This run uses the ASAP7 PDK with modified .lib files. The gates' delay, capacitance and power values were changed, so the results differ from those of the original ASAP7. The other PDK files (.lef, .gds, wire RC) are unchanged.

`config.mk`:
```
export PLATFORM = asap7
export DESIGN_NAME = apb4_slave_regbank
export DESIGN_NICKNAME = d
export VERILOG_FILES = /design/src/rtl/apb4_regbank_pkg.sv /design/src/rtl/apb4_slave_ctrl.sv /design/src/rtl/apb4_slave_regbank.sv
export SDC_FILE = /design/constraint.sdc
export NUM_CORES = 1
export LEC_CHECK = 0
export BC_NLDM_LIB_FILES = /design/modified/asap7sc7p5t_AO_RVT_FF_nldm_211120.lib /design/modified/asap7sc7p5t_INVBUF_RVT_FF_nldm_220122.lib /design/modified/asap7sc7p5t_OA_RVT_FF_nldm_211120.lib /design/modified/asap7sc7p5t_SIMPLE_RVT_FF_nldm_211120.lib /design/modified/asap7sc7p5t_SEQ_RVT_FF_nldm_220123.lib
export BUFFER_PORTS_ARGS = -buffer_cell BUFx2_ASAP7_75t_R
export CAP_MARGIN = 0
export CORE_ASPECT_RATIO = 0.9
export CORE_MARGIN = 2
export CORE_UTILIZATION = 45
export CORNER = BC
export CTS_CLUSTER_DIAMETER = 40
export CTS_CLUSTER_SIZE = 28
export DETAILED_ROUTE_END_ITERATION = 10
export PLACE_DENSITY = 0.74
export SYNTH_ARGS = -nofsm -noshare
export SYNTH_HDL_FRONTEND = slang
export SYNTH_SLANG_ARGS = --single-unit
```
`constraint.sdc`:
```
# times in ps, capacitances in fF
create_clock -name pclk -period 390 [get_ports pclk]
set_clock_uncertainty 20 [all_clocks]
set_input_delay 78 -clock pclk [delete_from_list [all_inputs] [get_ports pclk]]
set_output_delay 78 -clock pclk [all_outputs]
set_load 1 [all_outputs]
```
`src/rtl/apb4_regbank_pkg.sv`:
```
// Shared constants, FSM encoding and decode record for the APB4 register bank.
// Register offsets are byte addresses; CTRL carries only the wait-state field.
package apb4_regbank_pkg;

    localparam int ID_OFS       = 'h00;
    localparam int CTRL_OFS     = 'h04;
    localparam int WRCNT_OFS    = 'h08;
    localparam int SCRATCH_BASE = 'h10;

    localparam int WAIT_W = 4;
    localparam int DATA_W = 32;

    typedef enum logic {
        IDLE   = 1'b0,
        ACCESS = 1'b1
    } apb_state_e;

    typedef struct packed {
        logic is_id;
        logic is_ctrl;
        logic is_wrcnt;
        logic is_scr;
        logic err;
    } apb_dec_t;

endpackage

```
`src/rtl/apb4_slave_ctrl.sv`:
```
// IDLE/ACCESS transfer FSM with a programmable wait counter; the wait count is
// latched at the setup edge so CTRL writes only affect the following transfer.
module apb4_slave_ctrl
    import apb4_regbank_pkg::*;
(
    input  logic              pclk,
    input  logic              presetn,
    input  logic              psel,
    input  logic              penable,
    input  logic [WAIT_W-1:0] wait_cfg,
    output logic              pready,
    output logic              commit
);

    apb_state_e        state, state_nxt;
    logic [WAIT_W-1:0] wait_lat, wait_cnt;
    logic              setup;

    assign setup = (state == IDLE) && psel && !penable;

    always_ff @(posedge pclk) begin
        if (!presetn) state <= IDLE;
        else          state <= state_nxt;
    end

    always_ff @(posedge pclk) begin
        if (!presetn) begin
            wait_lat <= '0;
            wait_cnt <= '0;
        end else if (setup) begin
            wait_lat <= wait_cfg;
            wait_cnt <= '0;
        end else if (state == ACCESS && !pready) begin
            wait_cnt <= wait_cnt + 1'b1;
        end
    end

    always_comb begin
        state_nxt = state;
        case (state)
            IDLE:    if (setup) state_nxt = ACCESS;
            ACCESS:  if (!psel || commit) state_nxt = IDLE;
            default: state_nxt = IDLE;
        endcase
    end

    always_comb begin
        pready = (state == ACCESS) && (wait_cnt == wait_lat);
        commit = pready && psel && penable;
    end

endmodule

```
`src/rtl/apb4_slave_regbank.sv`:
```
// APB4 completer: ID, CTRL (wait states), write counter and byte-writable scratch
// registers; illegal accesses complete with pslverr and leave state untouched.
module apb4_slave_regbank
    import apb4_regbank_pkg::*;
#(
    parameter int          ADDR_WIDTH  = 12,
    parameter int          NUM_SCRATCH = 4,
    parameter logic [31:0] ID_VALUE    = 32'hA4B0_0001
) (
    input  logic                  pclk,
    input  logic                  presetn,
    input  logic [ADDR_WIDTH-1:0] paddr,
    input  logic [2:0]            pprot,
    input  logic                  psel,
    input  logic                  penable,
    input  logic                  pwrite,
    input  logic [DATA_W-1:0]     pwdata,
    input  logic [3:0]            pstrb,
    output logic                  pready,
    output logic [DATA_W-1:0]     prdata,
    output logic                  pslverr
);

    localparam int SIDX_W = (NUM_SCRATCH > 1) ? $clog2(NUM_SCRATCH) : 1;

    logic [WAIT_W-1:0]                  ctrl_wait;
    logic [DATA_W-1:0]                  wrcnt;
    logic [NUM_SCRATCH-1:0][DATA_W-1:0] scratch;
    logic [ADDR_WIDTH-1:0]              sofs;
    logic [SIDX_W-1:0]                  sidx;
    logic [DATA_W-1:0]                  rdata_mux;
    apb_dec_t                           dec;
    logic                               commit, wr_en;
    logic                               unused_ok;

    apb4_slave_ctrl u_ctrl (
        .pclk     (pclk),
        .presetn  (presetn),
        .psel     (psel),
        .penable  (penable),
        .wait_cfg (ctrl_wait),
        .pready   (pready),
        .commit   (commit)
    );

    always_comb begin
        sofs         = paddr - ADDR_WIDTH'(SCRATCH_BASE);
        sidx         = sofs[SIDX_W+1:2];
        dec          = '0;
        dec.is_id    = (paddr == ADDR_WIDTH'(ID_OFS));
        dec.is_ctrl  = (paddr == ADDR_WIDTH'(CTRL_OFS));
        dec.is_wrcnt = (paddr == ADDR_WIDTH'(WRCNT_OFS));
        dec.is_scr   = (paddr[1:0] == 2'b00) && (paddr >= ADDR_WIDTH'(SCRATCH_BASE))
                       && (sofs[ADDR_WIDTH-1:2] < (ADDR_WIDTH-2)'(NUM_SCRATCH));
        dec.err      = (paddr[1:0] != 2'b00)
                       || !(dec.is_id || dec.is_ctrl || dec.is_wrcnt || dec.is_scr)
                       || (pwrite && (dec.is_id || dec.is_wrcnt));
    end

    assign wr_en     = commit && pwrite && !dec.err;
    assign unused_ok = ^{pprot, sofs[1:0]};

    always_ff @(posedge pclk) begin
        if (!presetn) begin
            ctrl_wait <= '0;
            wrcnt     <= '0;
        end else if (wr_en) begin
            wrcnt <= wrcnt + 1'b1;
            if (dec.is_ctrl && pstrb[0]) ctrl_wait <= pwdata[WAIT_W-1:0];
        end
    end

    for (genvar i = 0; i < NUM_SCRATCH; i++) begin : g_scr
        always_ff @(posedge pclk) begin
            if (!presetn) begin
                scratch[i] <= '0;
            end else if (wr_en && dec.is_scr && sidx == SIDX_W'(i)) begin
                for (int b = 0; b < 4; b++)
                    if (pstrb[b]) scratch[i][8*b +: 8] <= pwdata[8*b +: 8];
            end
        end
    end

    always_comb begin
        rdata_mux = '0;
        if (dec.is_id)    rdata_mux = ID_VALUE;
        if (dec.is_ctrl)  rdata_mux = {{(DATA_W-WAIT_W){1'b0}}, ctrl_wait};
        if (dec.is_wrcnt) rdata_mux = wrcnt;
        if (dec.is_scr)   rdata_mux = scratch[sidx];
    end

    // Error and data only surface in the completing cycle.
    assign pslverr = pready && dec.err;
    assign prdata  = (pready && !dec.err) ? rdata_mux : '0;

endmodule

```
`asap7_excerpts/config.mk`:
```
# Some lines of asap7/config.mk
# The design's config.mk overrides what is set with ?=.
export DONT_USE_CELLS          = *x1p*_ASAP7* *xp*_ASAP7*
export DONT_USE_CELLS          += SDF* ICG*
export PLACE_DENSITY ?= 0.60
export MIN_ROUTING_LAYER       ?= M2
export MIN_CLK_ROUTING_LAYER   ?= M4
export MAX_ROUTING_LAYER       ?= M7
```
`asap7_excerpts/tech.lef`:
```
# Some lines of asap7/lef/asap7_tech_1x_201209.lef
LAYER M2
  TYPE ROUTING ;
  DIRECTION HORIZONTAL ;
  WIDTH 0.018 ;
  PITCH 0.045 0.036 ;
END M2
LAYER M3
  TYPE ROUTING ;
  DIRECTION VERTICAL ;
  PITCH 0.036 ;
  WIDTH 0.018 ;
END M3
LAYER M4
  TYPE ROUTING ;
  DIRECTION HORIZONTAL ;
  PITCH 0.048 ;
  WIDTH 0.024 ;
END M4
LAYER M5
  TYPE ROUTING ;
  DIRECTION VERTICAL ;
  PITCH 0.048 ;
  WIDTH 0.024 ;
END M5
LAYER M6
  TYPE ROUTING ;
  DIRECTION HORIZONTAL ;
  PITCH 0.064 ;
  WIDTH 0.032 ;
END M6
LAYER M7
  TYPE ROUTING ;
  DIRECTION VERTICAL ;
  PITCH 0.064 ;
  WIDTH 0.032 ;
  TYPE ROUTING ;
  DIRECTION VERTICAL ;
END M7
# Some lines of asap7/lef/asap7sc7p5t_28_R_1x_220121a.lef
SITE asap7sc7p5t
  CLASS CORE ;
  SIZE 0.054 BY 0.270 ;
END asap7sc7p5t
```
`asap7_excerpts/setRC.tcl`:
```
# Some lines of asap7/setRC.tcl
# Resistance in kohm and capacitance in fF, per um of wire. Final timing uses extracted values instead.
set_layer_rc -layer M2 -resistance 4.62311E-02 -capacitance 1.84542E-01
set_layer_rc -layer M3 -resistance 3.63251E-02 -capacitance 1.53955E-01
set_layer_rc -layer M4 -resistance 2.03083E-02 -capacitance 1.89434E-01
set_layer_rc -layer M5 -resistance 1.93005E-02 -capacitance 1.71593E-01
set_layer_rc -layer M6 -resistance 1.18619E-02 -capacitance 1.76146E-01
set_layer_rc -layer M7 -resistance 1.25311E-02 -capacitance 1.47030E-01
set_wire_rc -signal -resistance 3.23151E-02 -capacitance 1.73323E-01
set_wire_rc -clock -resistance 5.13971E-02 -capacitance 1.44549E-01
```
`asap7_excerpts/modified/cells.lib`:
```
/* modified .lib: these are not the original PDK's values */
/* Excerpt of the modified library that the flow read. It holds, for a selection of cell families,
   the type with the most total area after synthesis (run 1). Some cells of the worst setup path
   after layout (run 1) are included. Some of that path's arcs have their delay table, with only the
   index points near the path's slews and loads. Of an arc's conditions, only those that set its
   delay on the path are kept. Further tables are examples, with their first few index points only.
   All files have the units and conditions of the first. Other cells, attributes and tables are
   omitted. */
/* /design/modified/asap7sc7p5t_AO_RVT_FF_nldm_211120.lib (modified) */
library (asap7sc7p5t_AO_RVT_FF_nldm_211120) {
  delay_model : table_lookup;
  capacitive_load_unit (1,ff);
  leakage_power_unit : "1pW";
  time_unit : "1ps";
  voltage_unit : "1V";
  nom_voltage : 0.77;
  lu_table_template (delay_template_7x7_x1) {
    variable_1 : input_net_transition;
    variable_2 : total_output_net_capacitance;
  }
  cell (AO31x2_ASAP7_75t_R) {
    area : 0.23328;
    leakage_power () {
      value : 87.8745;
    }
    pin (Y) {
      direction : output;
      function : "(A1 * A2 * A3) + (B)";
      timing () {
        related_pin : "A1";
        timing_sense : positive_unate;
        timing_type : combinational;
        cell_rise (delay_template_7x7_x1) {
          index_1 ("5, 10, 20");
          index_2 ("1.44, 2.88");
          values ( \
            "25.966, 30.2802", \
            "28.3268, 32.6418", \
            "32.5203, 36.8391" \
          );
        }
      }
    }
    pin (A1) {
      direction : input;
      capacitance : 1.58286;
    }
    pin (A2) {
      direction : input;
      capacitance : 1.48182;
    }
    pin (A3) {
      direction : input;
      capacitance : 1.46893;
    }
    pin (B) {
      direction : input;
      capacitance : 1.27484;
    }
  }
}
/* /design/modified/asap7sc7p5t_INVBUF_RVT_FF_nldm_220122.lib (modified) */
library (asap7sc7p5t_INVBUF_RVT_FF_nldm_211120) {
  lu_table_template (delay_template_7x7_x1) {
    variable_1 : input_net_transition;
    variable_2 : total_output_net_capacitance;
  }
  cell (BUFx2_ASAP7_75t_R) {
    area : 0.0729;
    leakage_power () {
      value : 93.9369;
    }
    pin (Y) {
      direction : output;
      function : "A";
    }
    pin (A) {
      direction : input;
      capacitance : 0.750155;
    }
  }
  cell (BUFx6f_ASAP7_75t_R) {
    area : 0.1458;
    pin (Y) {
      direction : output;
      function : "A";
      timing () {
        related_pin : "A";
        timing_sense : positive_unate;
        timing_type : combinational;
        cell_rise (delay_template_7x7_x1) {
          index_1 ("10, 20, 40");
          index_2 ("11.52, 23.04");
          values ( \
            "21.3495, 27.9829", \
            "24.5074, 31.181", \
            "28.9285, 35.5998" \
          );
        }
      }
    }
    pin (A) {
      direction : input;
      capacitance : 1.73311;
    }
  }
  cell (INVx1_ASAP7_75t_R) {
    area : 0.04374;
    leakage_power () {
      value : 35.8778;
    }
    pin (Y) {
      direction : output;
      function : "!A";
    }
    pin (A) {
      direction : input;
      capacitance : 0.717902;
    }
  }
  cell (INVx2_ASAP7_75t_R) {
    area : 0.05832;
    pin (Y) {
      direction : output;
      function : "!A";
      timing () {
        related_pin : "A";
        timing_sense : negative_unate;
        timing_type : combinational;
        cell_rise (delay_template_7x7_x1) {
          index_1 ("10, 20, 40, 80");
          index_2 ("1.44, 2.88, 5.76");
          values ( \
            "11.6761, 15.8644, 22.9345", \
            "15.3616, 20.949, 29.4604", \
            "20.4191, 27.809, 39.3578", \
            "27.4211, 37.5054, 52.8856" \
          );
        }
      }
    }
    pin (A) {
      direction : input;
      capacitance : 1.38647;
    }
  }
}
/* /design/modified/asap7sc7p5t_OA_RVT_FF_nldm_211120.lib (modified) */
library (asap7sc7p5t_OA_RVT_FF_nldm_211120) {
  lu_table_template (delay_template_7x7_x1) {
    variable_1 : input_net_transition;
    variable_2 : total_output_net_capacitance;
  }
  power_lut_template (power_template_7x7_x1) {
    variable_1 : input_transition_time;
    variable_2 : total_output_net_capacitance;
  }
  cell (OA211x2_ASAP7_75t_R) {
    area : 0.11664;
    leakage_power () {
      value : 68.1194;
    }
    pin (Y) {
      direction : output;
      function : "(A1 * B * C) + (A2 * B * C)";
      timing () {
        related_pin : "B";
        timing_sense : positive_unate;
        timing_type : combinational;
        when : "(A1 * !A2 * C)";
        cell_rise (delay_template_7x7_x1) {
          index_1 ("20, 40");
          index_2 ("2.88, 5.76, 11.52");
          values ( \
            "45.0027, 53.2631, 67.6459", \
            "50.8245, 59.1939, 73.7366" \
          );
        }
      }
      internal_power () {
        related_pin : "C";
        when : "(!A1 * A2 * B)";
        rise_power (power_template_7x7_x1) {
          index_1 ("5, 10, 20");
          index_2 ("1.44, 2.88, 5.76");
          values ( \
            "0.154797, 0.158844, 0.165073", \
            "0.153362, 0.157272, 0.163554", \
            "0.15158, 0.154883, 0.15681" \
          );
        }
      }
    }
    pin (A1) {
      direction : input;
      capacitance : 0.595283;
    }
    pin (A2) {
      direction : input;
      capacitance : 0.627461;
    }
    pin (B) {
      direction : input;
      capacitance : 0.480719;
    }
    pin (C) {
      direction : input;
      capacitance : 0.491987;
    }
  }
}
/* /design/modified/asap7sc7p5t_SIMPLE_RVT_FF_nldm_211120.lib (modified) */
library (asap7sc7p5t_SIMPLE_RVT_FF_nldm_250407) {
  lu_table_template (delay_template_7x7) {
    variable_1 : input_net_transition;
    variable_2 : total_output_net_capacitance;
  }
  power_lut_template (power_template_7x7) {
    variable_1 : input_transition_time;
    variable_2 : total_output_net_capacitance;
  }
  cell (AND3x1_ASAP7_75t_R) {
    area : 0.08748;
    cell_leakage_power : 56.7444;
    leakage_power () {
      value : 56.7444;
    }
    pin (Y) {
      direction : output;
      function : "(A * B * C)";
      timing () {
        related_pin : "A";
        timing_sense : positive_unate;
        timing_type : combinational;
        cell_rise (delay_template_7x7) {
          index_1 ("5, 10");
          index_2 ("0.72, 1.44");
          values ( \
            "20.6844, 24.0461", \
            "22.3334, 25.6764" \
          );
        }
      }
    }
    pin (A) {
      direction : input;
      capacitance : 0.810119;
    }
    pin (B) {
      direction : input;
      capacitance : 0.759434;
    }
    pin (C) {
      direction : input;
      capacitance : 0.800317;
    }
  }
  cell (NAND2x1_ASAP7_75t_R) {
    area : 0.08748;
    cell_leakage_power : 64.2601;
    leakage_power () {
      value : 64.2601;
    }
    pin (Y) {
      direction : output;
      function : "(!A) + (!B)";
      timing () {
        related_pin : "A";
        timing_sense : negative_unate;
        timing_type : combinational;
        cell_rise (delay_template_7x7) {
          index_1 ("5, 10");
          index_2 ("0.72, 1.44, 2.88");
          values ( \
            "12.7181, 16.0018, 22.3849", \
            "15.4061, 18.7094, 25.136" \
          );
        }
      }
      internal_power () {
        related_pin : "B";
        rise_power (power_template_7x7) {
          index_1 ("5, 10, 20");
          index_2 ("0.72, 1.44, 2.88");
          values ( \
            "0.246042, 0.269004, 0.290013", \
            "0.224405, 0.244327, 0.267498", \
            "0.216756, 0.228674, 0.244662" \
          );
        }
      }
    }
    pin (A) {
      direction : input;
      capacitance : 1.15451;
    }
    pin (B) {
      direction : input;
      capacitance : 1.15619;
    }
  }
  cell (NOR2x1_ASAP7_75t_R) {
    area : 0.08748;
    cell_leakage_power : 29.8174;
    leakage_power () {
      value : 29.8174;
    }
    pin (Y) {
      direction : output;
      function : "(!A * !B)";
      timing () {
        related_pin : "A";
        timing_sense : negative_unate;
        timing_type : combinational;
        cell_rise (delay_template_7x7) {
          index_1 ("5, 10, 20");
          index_2 ("0.72, 1.44");
          values ( \
            "6.72714, 8.60009", \
            "7.93548, 9.86821", \
            "9.49221, 11.7966" \
          );
        }
      }
    }
    pin (A) {
      direction : input;
      capacitance : 1.31822;
    }
    pin (B) {
      direction : input;
      capacitance : 1.33607;
    }
  }
  cell (OR3x1_ASAP7_75t_R) {
    area : 0.08748;
    cell_leakage_power : 74.2628;
    leakage_power () {
      value : 74.2628;
    }
    pin (Y) {
      direction : output;
      function : "(A) + (B) + (C)";
    }
    pin (A) {
      direction : input;
      capacitance : 0.810582;
    }
    pin (B) {
      direction : input;
      capacitance : 0.760352;
    }
    pin (C) {
      direction : input;
      capacitance : 0.801372;
    }
  }
  cell (OR5x1_ASAP7_75t_R) {
    area : 0.11664;
    pin (Y) {
      direction : output;
      function : "(A) + (B) + (C) + (D) + (E)";
      timing () {
        related_pin : "E";
        timing_sense : positive_unate;
        timing_type : combinational;
        cell_fall (delay_template_7x7) {
          index_1 ("5, 10, 20");
          index_2 ("0.72, 1.44, 2.88");
          values ( \
            "46.3172, 50.9846, 58.5575", \
            "47.5455, 52.2013, 59.7902", \
            "49.6835, 54.343, 61.9213" \
          );
        }
      }
    }
    pin (A) {
      direction : input;
      capacitance : 0.703502;
    }
    pin (B) {
      direction : input;
      capacitance : 0.647873;
    }
    pin (C) {
      direction : input;
      capacitance : 0.645388;
    }
    pin (D) {
      direction : input;
      capacitance : 0.645891;
    }
    pin (E) {
      direction : input;
      capacitance : 0.696445;
    }
  }
  cell (XOR2x2_ASAP7_75t_R) {
    area : 0.16038;
    cell_leakage_power : 162.452;
    leakage_power () {
      value : 162.452;
    }
    pin (Y) {
      direction : output;
      function : "(A * !B) + (!A * B)";
      timing () {
        related_pin : "A";
        timing_sense : non_unate;
        timing_type : combinational;
        cell_fall (delay_template_7x7) {
          index_1 ("10, 20, 40");
          index_2 ("1.44, 2.88, 5.76");
          values ( \
            "30.8326, 34.7472, 41.1847", \
            "35.6755, 39.5694, 46.0025", \
            "43.8686, 47.8826, 54.421" \
          );
        }
      }
    }
    pin (A) {
      direction : input;
      capacitance : 0.936076;
    }
    pin (B) {
      direction : input;
      capacitance : 1.01684;
    }
  }
}
/* /design/modified/asap7sc7p5t_SEQ_RVT_FF_nldm_220123.lib (modified) */
library (asap7sc7p5t_SEQ_RVT_FF_nldm_220123) {
  lu_table_template (delay_template_7x7) {
    variable_1 : input_net_transition;
    variable_2 : total_output_net_capacitance;
  }
  power_lut_template (passive_power_template_7x1) {
    variable_1 : input_transition_time;
  }
  cell (DFFHQNx1_ASAP7_75t_R) {
    area : 0.2916;
    leakage_power () {
      value : 117.544;
    }
    pin (QN) {
      direction : output;
      function : "IQN";
      timing () {
        related_pin : "CLK";
        timing_sense : non_unate;
        timing_type : rising_edge;
        cell_rise (delay_template_7x7) {
          index_1 ("10, 20, 40");
          index_2 ("0.72, 1.44, 2.88");
          values ( \
            "50.5188, 55.2256, 63.0232", \
            "54.1851, 58.9517, 66.7391", \
            "59.4844, 64.2598, 72.0444" \
          );
        }
      }
    }
    pin (CLK) {
      direction : input;
      capacitance : 0.746474;
      internal_power () {
        when : "(!D * !QN)";
        fall_power (passive_power_template_7x1) {
          index_1 ("5, 10");
          values ( \
            "0.386867, 0.383744" \
          );
        }
      }
    }
    pin (D) {
      direction : input;
      capacitance : 0.88853;
    }
    ff (IQN,IQNN) {
      clocked_on : "CLK";
      next_state : "!D";
    }
  }
}
```
Results with the modified .lib:
* The excerpt's cells in the synthesized netlist (run 1)
** Cells by type
- DFFHQNx1 :: number 173, area 50.447 µm²
- OA211x2 :: number 203, area 23.678 µm²
- NAND2x1 :: number 204, area 17.846 µm²
- BUFx2 :: number 59, area 4.301 µm²
- INVx1 :: number 86, area 3.762 µm²
- OR3x1 :: number 34, area 2.974 µm²
- OR5x1 :: number 22, area 2.566 µm²
- NOR2x1 :: number 29, area 2.537 µm²
- AND3x1 :: number 27, area 2.362 µm²
- XOR2x2 :: number 11, area 1.764 µm²
- AO31x2 :: number 4, area 0.933 µm²
- other types (16) :: number 181, area 19.056 µm²
- all cells :: number 1033, area 132.226 µm²

* Slew, load and delay along the final worst setup path (run 1)
With extracted wires. A load is pins plus wire; the timer also models wire resistance, so a delay can differ from the table's value at that load.
** Launch
- Kind :: reg2out
- Clock arrival at the launching flip-flop :: 90.4 ps
** Arc by arc
- DFFHQNx1 :: timing arc CLK to QN, edge in and out rise to rise, wire delay to the input 0.0 ps, input transition 18.7 ps, fanout 2, output load 2.16 fF, arc delay 62.3 ps, output arrival 152.7 ps
- XOR2x2 :: timing arc A to Y, edge in and out rise to fall, wire delay to the input 0.2 ps, input transition 31.2 ps, fanout 1, output load 0.81 fF, arc delay 38.5 ps, output arrival 191.4 ps
- OR5x1 :: timing arc E to Y, edge in and out fall to fall, wire delay to the input 0.1 ps, input transition 11.1 ps, fanout 2, output load 2.86 fF, arc delay 59.6 ps, output arrival 251.1 ps
- INVx2 :: timing arc A to Y, edge in and out fall to rise, wire delay to the input 0.5 ps, input transition 34.0 ps, fanout 2, output load 1.50 fF, arc delay 19.2 ps, output arrival 270.8 ps
- OA211x2 :: timing arc B to Y, edge in and out rise to rise, wire delay to the input 0.1 ps, input transition 22.6 ps, fanout 3, output load 5.26 fF, arc delay 52.4 ps, output arrival 323.3 ps
- BUFx6f :: timing arc A to Y, edge in and out rise to rise, wire delay to the input 0.4 ps, input transition 38.1 ps, fanout 17, output load 15.14 fF, arc delay 28.8 ps, output arrival 352.5 ps
- OA21x2 :: timing arc B to Y, edge in and out rise to rise, wire delay to the input 3.9 ps, input transition 28.1 ps, fanout 1, output load 1.51 fF, arc delay 34.9 ps, output arrival 391.2 ps
- BUFx3 :: timing arc A to Y, edge in and out rise to rise, wire delay to the input 0.2 ps, input transition 15.8 ps, fanout 1, output load 1.29 fF, arc delay 17.8 ps, output arrival 409.3 ps
** End of the path
- Arrival time :: 409.4 ps
- Data required time :: 292.0 ps
- Setup slack :: -117.4 ps

Results with the modified .lib:
==> results.toml, run 1 <==
[run_status]
outcome = "finished, violations left"
violations = "setup timing"

[detailed_routing]
wire_per_inst_microns = 2.28
drc = 0
final_antenna_net_count = 0
routed_via_density = 7.65
wl_m3_microns = 1320
wl_microns = 2960
m4_length_microns = 378
vias = 9933
drtIter0Drc = 282
firstDrtPassIters = 5
wl_m2_microns = 1180

[power_and_ir_drop]
p_clk_share_pct = 55.5
vdd_drop_max_mv = 3.27
intPower_uw = 593
pwr-share-comb_pct = 9.0
seqPwrFrac_pct = 35.5
p_total_uw = 996
p_switching_uw = 403
switching_share_pct = 40.4
power_density_mw_per_mm2 = 6330
leakage_nw = 98.3

[yosys]
syn-num-nets = 1089
synthFlopType = "DFFHQNx1"
syn_area_per_cell_sq_um = 0.128
synth-seq-area-share_pct = 38.2
synth_cell_types = 27
postSynthCellCount = 1033
synth_common_cells = "NAND2x1, OA211x2, DFFHQNx1"
post-synth-top-area-cell = "DFFHQNx1"
synth_seq_cells = 173
yosys.area.top_type_share_pct = 38.2
synth-async-reset-ratio_pct = 0
yosysWarningCount = 1
synth_area_leaders = "DFFHQNx1, OA211x2, NAND2x1, OA21x2, BUFx2"
synth_most_common_cell = "NAND2x1"
netlist_area_sq_um = 132

[setup_path]
crit_fanout = 17
reg2reg_depth = 10
start_kind = "flip-flop"
r2r_end = "scratch[83]"
reg2reg_from = "u_ctrl.wait_lat[2]"
critPathKind = "reg -> out"
cp_data_required_time_ps = 292
reg2reg_slack_ps = -80
critical_path_arrival_ps = 409
end_kind = "output port"

[floorplanning]
dieArea_sq_um = 447
core_sq_um = 286
initial_utilization_pct = 46.2
rows = 59
die_w_microns = 22.1
chipHeight_microns = 20.3
ios = 90

[sta]
final_max_slew_viol_count = 0
fin_hold_ws_ps = 3.33
final_hold_viol_count = 0
period_share_pct = 130
setup_viol = 197
period_needed_ps = 507
setup_tns_ps = -12044
rsz0062_at_grt = "yes"
setup_ws_ps = -117
worst_pin_slew_ps = 116
fmax_mhz = 1970
maxSlewHeadroom_pct = 63.7

[run]
cap_violations = 0

[clocking]
clk_latency_ps = 91
clock-sinks = 173
clockRootBuffer = "BUFx4"
cts_max_level = 4
cts_made_buffers = 17
cts.reportedPaths.clkPinSlew_ps = 21
clockBufferDepth = 2
cts_tree = "done"

[final_layout]
layout-drive-gt1-share_pct = 52.0
area.growth.synth_to_final_pct = 19.0
n_antenna_cell = 0
fin_util_pct = 54.9
nNetsFinal = 1226

[global_routing]
grt_max_degree = 49
grt_pass1_wl_microns = 4440
gr-usage-all-layers_pct = 7.63
grt_pass1_vias = 8580
overflow = 0

[placed_design]
dp_worst_setup_slack_ps = -70.0
gp_congestion = 0.567
port_buffers = 86
dpl.hpwl_microns = 2020

[hold_path]
hp-class = "in -> reg"
holdCritStartpoint = "pwdata[12]"
whs_endpoint = "scratch[12]"
whs_path_depth = 2
-- final cells by class --
| cell class | count | area [sq um] |
|---|---|---|
| Fill cell | 1388 | 129 |
| Tap cell | 118 | 3.44 |
| Clock inverter | 9 | 1.72 |
| Sequential cell | 173 | 50.5 |
| Clock buffer | 21 | 3.83 |
| Inverter | 86 | 3.78 |
| Timing Repair Buffer | 214 | 20.5 |
| Multi-Input combinational cell | 678 | 73.7 |
-- logic make-up (layout without fill, tap and decap cells) --
group	Yosys count	after routing	synth area share (%)
compound gates	304	304	26.6
xor+xnor	17	17	2.06
buf+inv	182	330	8.66
flops	173	173	38.2
simple gates	357	357	24.6
-- worst max-delay path by stage --
| stage | startpoint | to | slack [ps] | depth (start not counted) |
|---|---|---|---|---|
| after global routing | u_ctrl.wait_cnt[2] | prdata[0] | -132 | 7 |
| final | u_ctrl.wait_lat[2] | prdata[24] | -117 | 7 |
| after detailed placement | paddr[2] | prdata[0] | -70 | 7 |
| after floorplan | paddr[11] | scratch[117] | -36 | 9 |
| after CTS | u_ctrl.wait_lat[1] | prdata[0] | -117 | 7 |
| after global placement | paddr[2] | prdata[0] | -67 | 7 |
-- power groups by stage --
stage | Sequential, mW | Combinational, mW | Clock [mW]
5_1_grt | 0.354 | 0.0938 | 0.574
6_report | 0.354 | 0.0895 | 0.553
3_5_place_dp | 0.368 | 0.0885 | 0
3_3_place_gp | 0.368 | 0.0876 | 0
4_1_cts | 0.354 | 0.0890 | 0.554
2_1_floorplan | 0.369 | 0.0563 | 0
-- stage by stage --
step	instances	area (sq um)
global placement	1243	145
global route	1299	157
CTS	1282	153
finish	1299	157
floorplan	1033	133
detailed placement	1243	145
-- per-layer routing --
| layer | GRT usage (%) | vias to the layer above | share of wire (%) |
|---|---|---|---|
| M3 | 13.3 | 582 | 45 |
| M4 | 3.10 | 72 | 13 |
| M5 | 1.82 | 2 | 2.7 |
| M6 | 0 | 0 | 0 |
| M1 | - | 3883 | - |
| M2 | 19.3 | 5394 | 40 |
| M7 | 0 | - | 0 |
-- layout by cell type, fill, tap and decap left out, types with 22 or more instances in the layout --
cell type,instances
AND3x1,27
BUFx2,62
BUFx3,106
BUFx6f,46
DFFHQNx1,172
INVx1,85
NAND2x1,150
NAND2x2,54
NOR2x1,28
OA211x2,203
OA21x2,61
OAI21x1,22
OR3x1,31
OR5x1,22
-- critical path, cell delays in order (launching register included) --
cell      delay (ps)
DFFHQNx1          62
XOR2x2            39
OR5x1             60
INVx2             19
OA211x2           52
BUFx6f            29
OA21x2            35
BUFx3             18
-- flip-flops by register name, indices dropped and copies added (netlist names) --
signal	count
ctrl_wait	4
wrcnt	32
u_ctrl.wait_lat	4
u_ctrl.wait_cnt	4
u_ctrl.state	1
scratch	128
-- timing repair --
item                                    in CTS  in global routing
hold buffers                                 0                  1
pin swaps                                   11                 42
cloned                                       4                  7
endpoints found under the setup margin     194                197
hold endpoints to repair                     0                  1
setup buffers                                6                  9
gates resized for setup                     48                 64
No activity file was read; power rests on OpenSTA's default activity.
==> run 2: changes to the inputs <==
--- a/config.mk
+++ b/config.mk
@@ -18,4 +18,6 @@
 export PLACE_DENSITY = 0.74
 export SYNTH_ARGS = -nofsm -noshare
 export SYNTH_HDL_FRONTEND = slang
+export SYNTH_HIERARCHICAL = 1
+export SYNTH_MINIMUM_KEEP_SIZE = 0
 export SYNTH_SLANG_ARGS = --single-unit
Results with the modified .lib:
==> run 2 against run 1 <==
Against the previous run:
- critical endpoint is now prdata[15]
- wire length is 3.3% higher
- utilization down 2.6 points
- combinational power rose by 11%
- final cell count increased by 3.9%
- final area up 1.2%
- critical path type unchanged
- synthesized area is 5.5% higher
- the flow still finishes with violations (setup timing)
- synthesized cell count increased by 6.6%
==> results.toml, run 2 <==
[clocking]
clock-sinks = 173
cts_max_level = 4
clockBufferDepth = 2
clk_latency_ps = 91
cts_tree = "done"
cts.reportedPaths.clkPinSlew_ps = 23
cts_made_buffers = 17
clockRootBuffer = "BUFx4"

[final_layout]
fin_util_pct = 52.4
n_antenna_cell = 0
largestRegisters = "scratch x128, wrcnt x32"
area.growth.synth_to_final_pct = 14.2
most-common-layout-cells = "NAND2x1, OA211x2, DFFHQNx1"
layout-drive-gt1-share_pct = 45.8
nNetsFinal = 1271
postLayoutCellArea_sq_um = 159
largest_register_ffs = 128
fin_cells = 1350
final_common_cell = "NAND2x1"
nFillCells = 1529
regMostFlops = "scratch"

[yosys]
synth_area_leaders = "DFFHQNx1, OA211x2, NAND2x1, OA21x2, BUFx2"
postSynthCellCount = 1101
synth-async-reset-ratio_pct = 0
post-synth-top-area-cell = "DFFHQNx1"
synthFlopType = "DFFHQNx1"
yosys.area.top_type_share_pct = 36.2
syn_area_per_cell_sq_um = 0.127
yosysWarningCount = 33
netlist_area_sq_um = 139
synth-seq-area-share_pct = 36.2
synth_cell_types = 36
synth_seq_cells = 173
syn-num-nets = 1157
synth_common_cells = "NAND2x1, OA211x2, DFFHQNx1"
synth_most_common_cell = "NAND2x1"

[setup_path]
cp_slowest_cell = "DFFHQNx2"
critical_path_arrival_ps = 410
max_stage_delay_ps = 66
critPathKind = "reg -> out"
cp_data_required_time_ps = 292
cpMostUsedCell = "BUFx3"
end_kind = "output port"
crit_path_cell_trace = "XNOR2x2, AND4x2, AND2x4, BUFx6f, INVx3, AOI211x1, BUFx3, BUFx12f, OA21x2, BUFx3"
start_kind = "flip-flop"
crit_fanout = 8

[sta]
rsz0062_at_grt = "yes"
fmax_mhz = 1970
period_needed_ps = 508
setup_ws_ps = -118
setup_viol = 198
final_max_slew_viol_count = 0
fin_hold_ws_ps = 2.85
worst_pin_slew_ps = 130
maxSlewHeadroom_pct = 59.4
period_share_pct = 130
final_hold_viol_count = 0

[power_and_ir_drop]
intPower_uw = 588
switching_share_pct = 43.3
pwr-share-comb_pct = 9.6
vdd_drop_max_mv = 3.22
p_switching_uw = 449
leakage_nw = 96.3
seqPwrFrac_pct = 34.1
power_density_mw_per_mm2 = 6520
p_clk_share_pct = 56.4

[floorplanning]
die_w_microns = 22.6
ios = 90
initial_utilization_pct = 45.9
chipHeight_microns = 20.7
dieArea_sq_um = 467
rows = 61
core_sq_um = 304

[global_routing]
grt_max_degree = 42
overflow = 0
grt_pass1_vias = 9305
gr-usage-all-layers_pct = 7.70
grt_pass1_wl_microns = 4720

[hold_path]
hp-class = "in -> reg"

[detailed_routing]
routed_via_density = 7.75
final_antenna_net_count = 0
drc = 0
drtIter0Drc = 248
firstDrtPassIters = 4
vias = 10500
wl_microns = 3060
wire_per_inst_microns = 2.26

[run_status]
outcome = "finished, violations left"
violations = "setup timing"

[run]
cap_violations = 0

[placed_design]
postPlaceCellArea_sq_um = 151
placed_cells = 1307
gp_congestion = 0.553
dpl.hpwl_microns = 2180
port_buffers = 86
run 2: changes by cell type in the layout (fill, tap and decap cells not counted), sizes merged, moves of 9 or more:
cell / previous run / this run
BUF: 235 / 211
INV: 91 / 109
OR4: 13 / 30
OA21: 61 / 74
OR3: 34 / 43
OR5: 22 / 13
run 2: cell type report:
| cell class | instances | area, sq um | share of cell area (%) |
|---|---|---|---|
| Tap cell | 122 | 3.56 | 2.23 |
| Sequential cell | 173 | 50.5 | 31.7 |
| Clock buffer | 17 | 3.37 | 2.11 |
| Clock inverter | 15 | 2.90 | 1.82 |
| Inverter | 100 | 4.48 | 2.81 |
| Timing Repair Buffer | 194 | 18.6 | 11.7 |
| Multi-Input combinational cell | 729 | 75.8 | 47.6 |
run 2: stage by stage:
step | total power, mW | setup slack, ps | setup TNS [ps]
6_report | 1.04 | -118 | -12447
3_3_place_gp | 0.463 | -71.8 | -10244
2_1_floorplan | 0.432 | -94.5 | -10767
5_1_grt | 1.07 | -129 | -13861
4_1_cts | 1.04 | -115 | -12221
3_5_place_dp | 0.464 | -76.2 | -10471
run 2: path summary, 6_finish.rpt:
| check | startpoint | end | slack, ps | cells after the start |
|---|---|---|---|---|
| min reg2reg | wrcnt[6] | wrcnt[7] | 63 | 2 |
| min | pwdata[17] | scratch[81] | 3 | 2 |
| max reg2reg | u_ctrl/wait_cnt[1] | wrcnt[31] | -71 | 11 |
| max | u_ctrl/wait_cnt[1] | prdata[15] | -118 | 10 |
run 2: cell families (layout without fill, tap and decap cells):
kind of cell / Yosys count / count (layout) / synth area share (%)
buffers and inverters: 199 / 326 / 10.0
DFF: 173 / 173 / 36.2
and+or+nand+nor: 399 / 399 / 26.3
xor gates and xnor gates: 12 / 12 / 1.39
AOI/OAI and AO/OA: 318 / 318 / 26.1
run 2: repair_timing:
| action | 4_1_cts | 5_1_grt |
|---|---|---|
| gates resized for setup | 54 | 5 |
| pin swaps | 13 | 6 |
| setup buffers | 3 | 2 |
| cloned | 3 | 0 |
| setup endpoints to repair | 196 | 197 |
| hold buffers | 3 | 0 |
| endpoints found under the hold margin | 1 | 0 |
run 2: power groups by stage:
stage,Clock (mW),Sequential [mW],Combinational [mW]
finish,0.585,0.353,0.0991
global route,0.608,0.353,0.104
CTS,0.587,0.354,0.0982
detailed placement,0,0.368,0.0963
global placement,0,0.368,0.0955
floorplan,0,0.369,0.0628
run 2: routing by layer:
layer	routed length (microns)	track usage, %
M2	1230	18.6
M3	1390	14.4
M4	353	2.72
M5	84	1.89
M6	0	0
M7	0	0
run 2: worst max-delay path: cells and delay by family (launching register included):
kind,cells,cell delay (ps)
AO/OA/AOI/OAI,2,52
buffers and inverters,5,98
flip-flops,1,66
XOR/XNOR,1,36
AND/OR/NAND/NOR,2,61
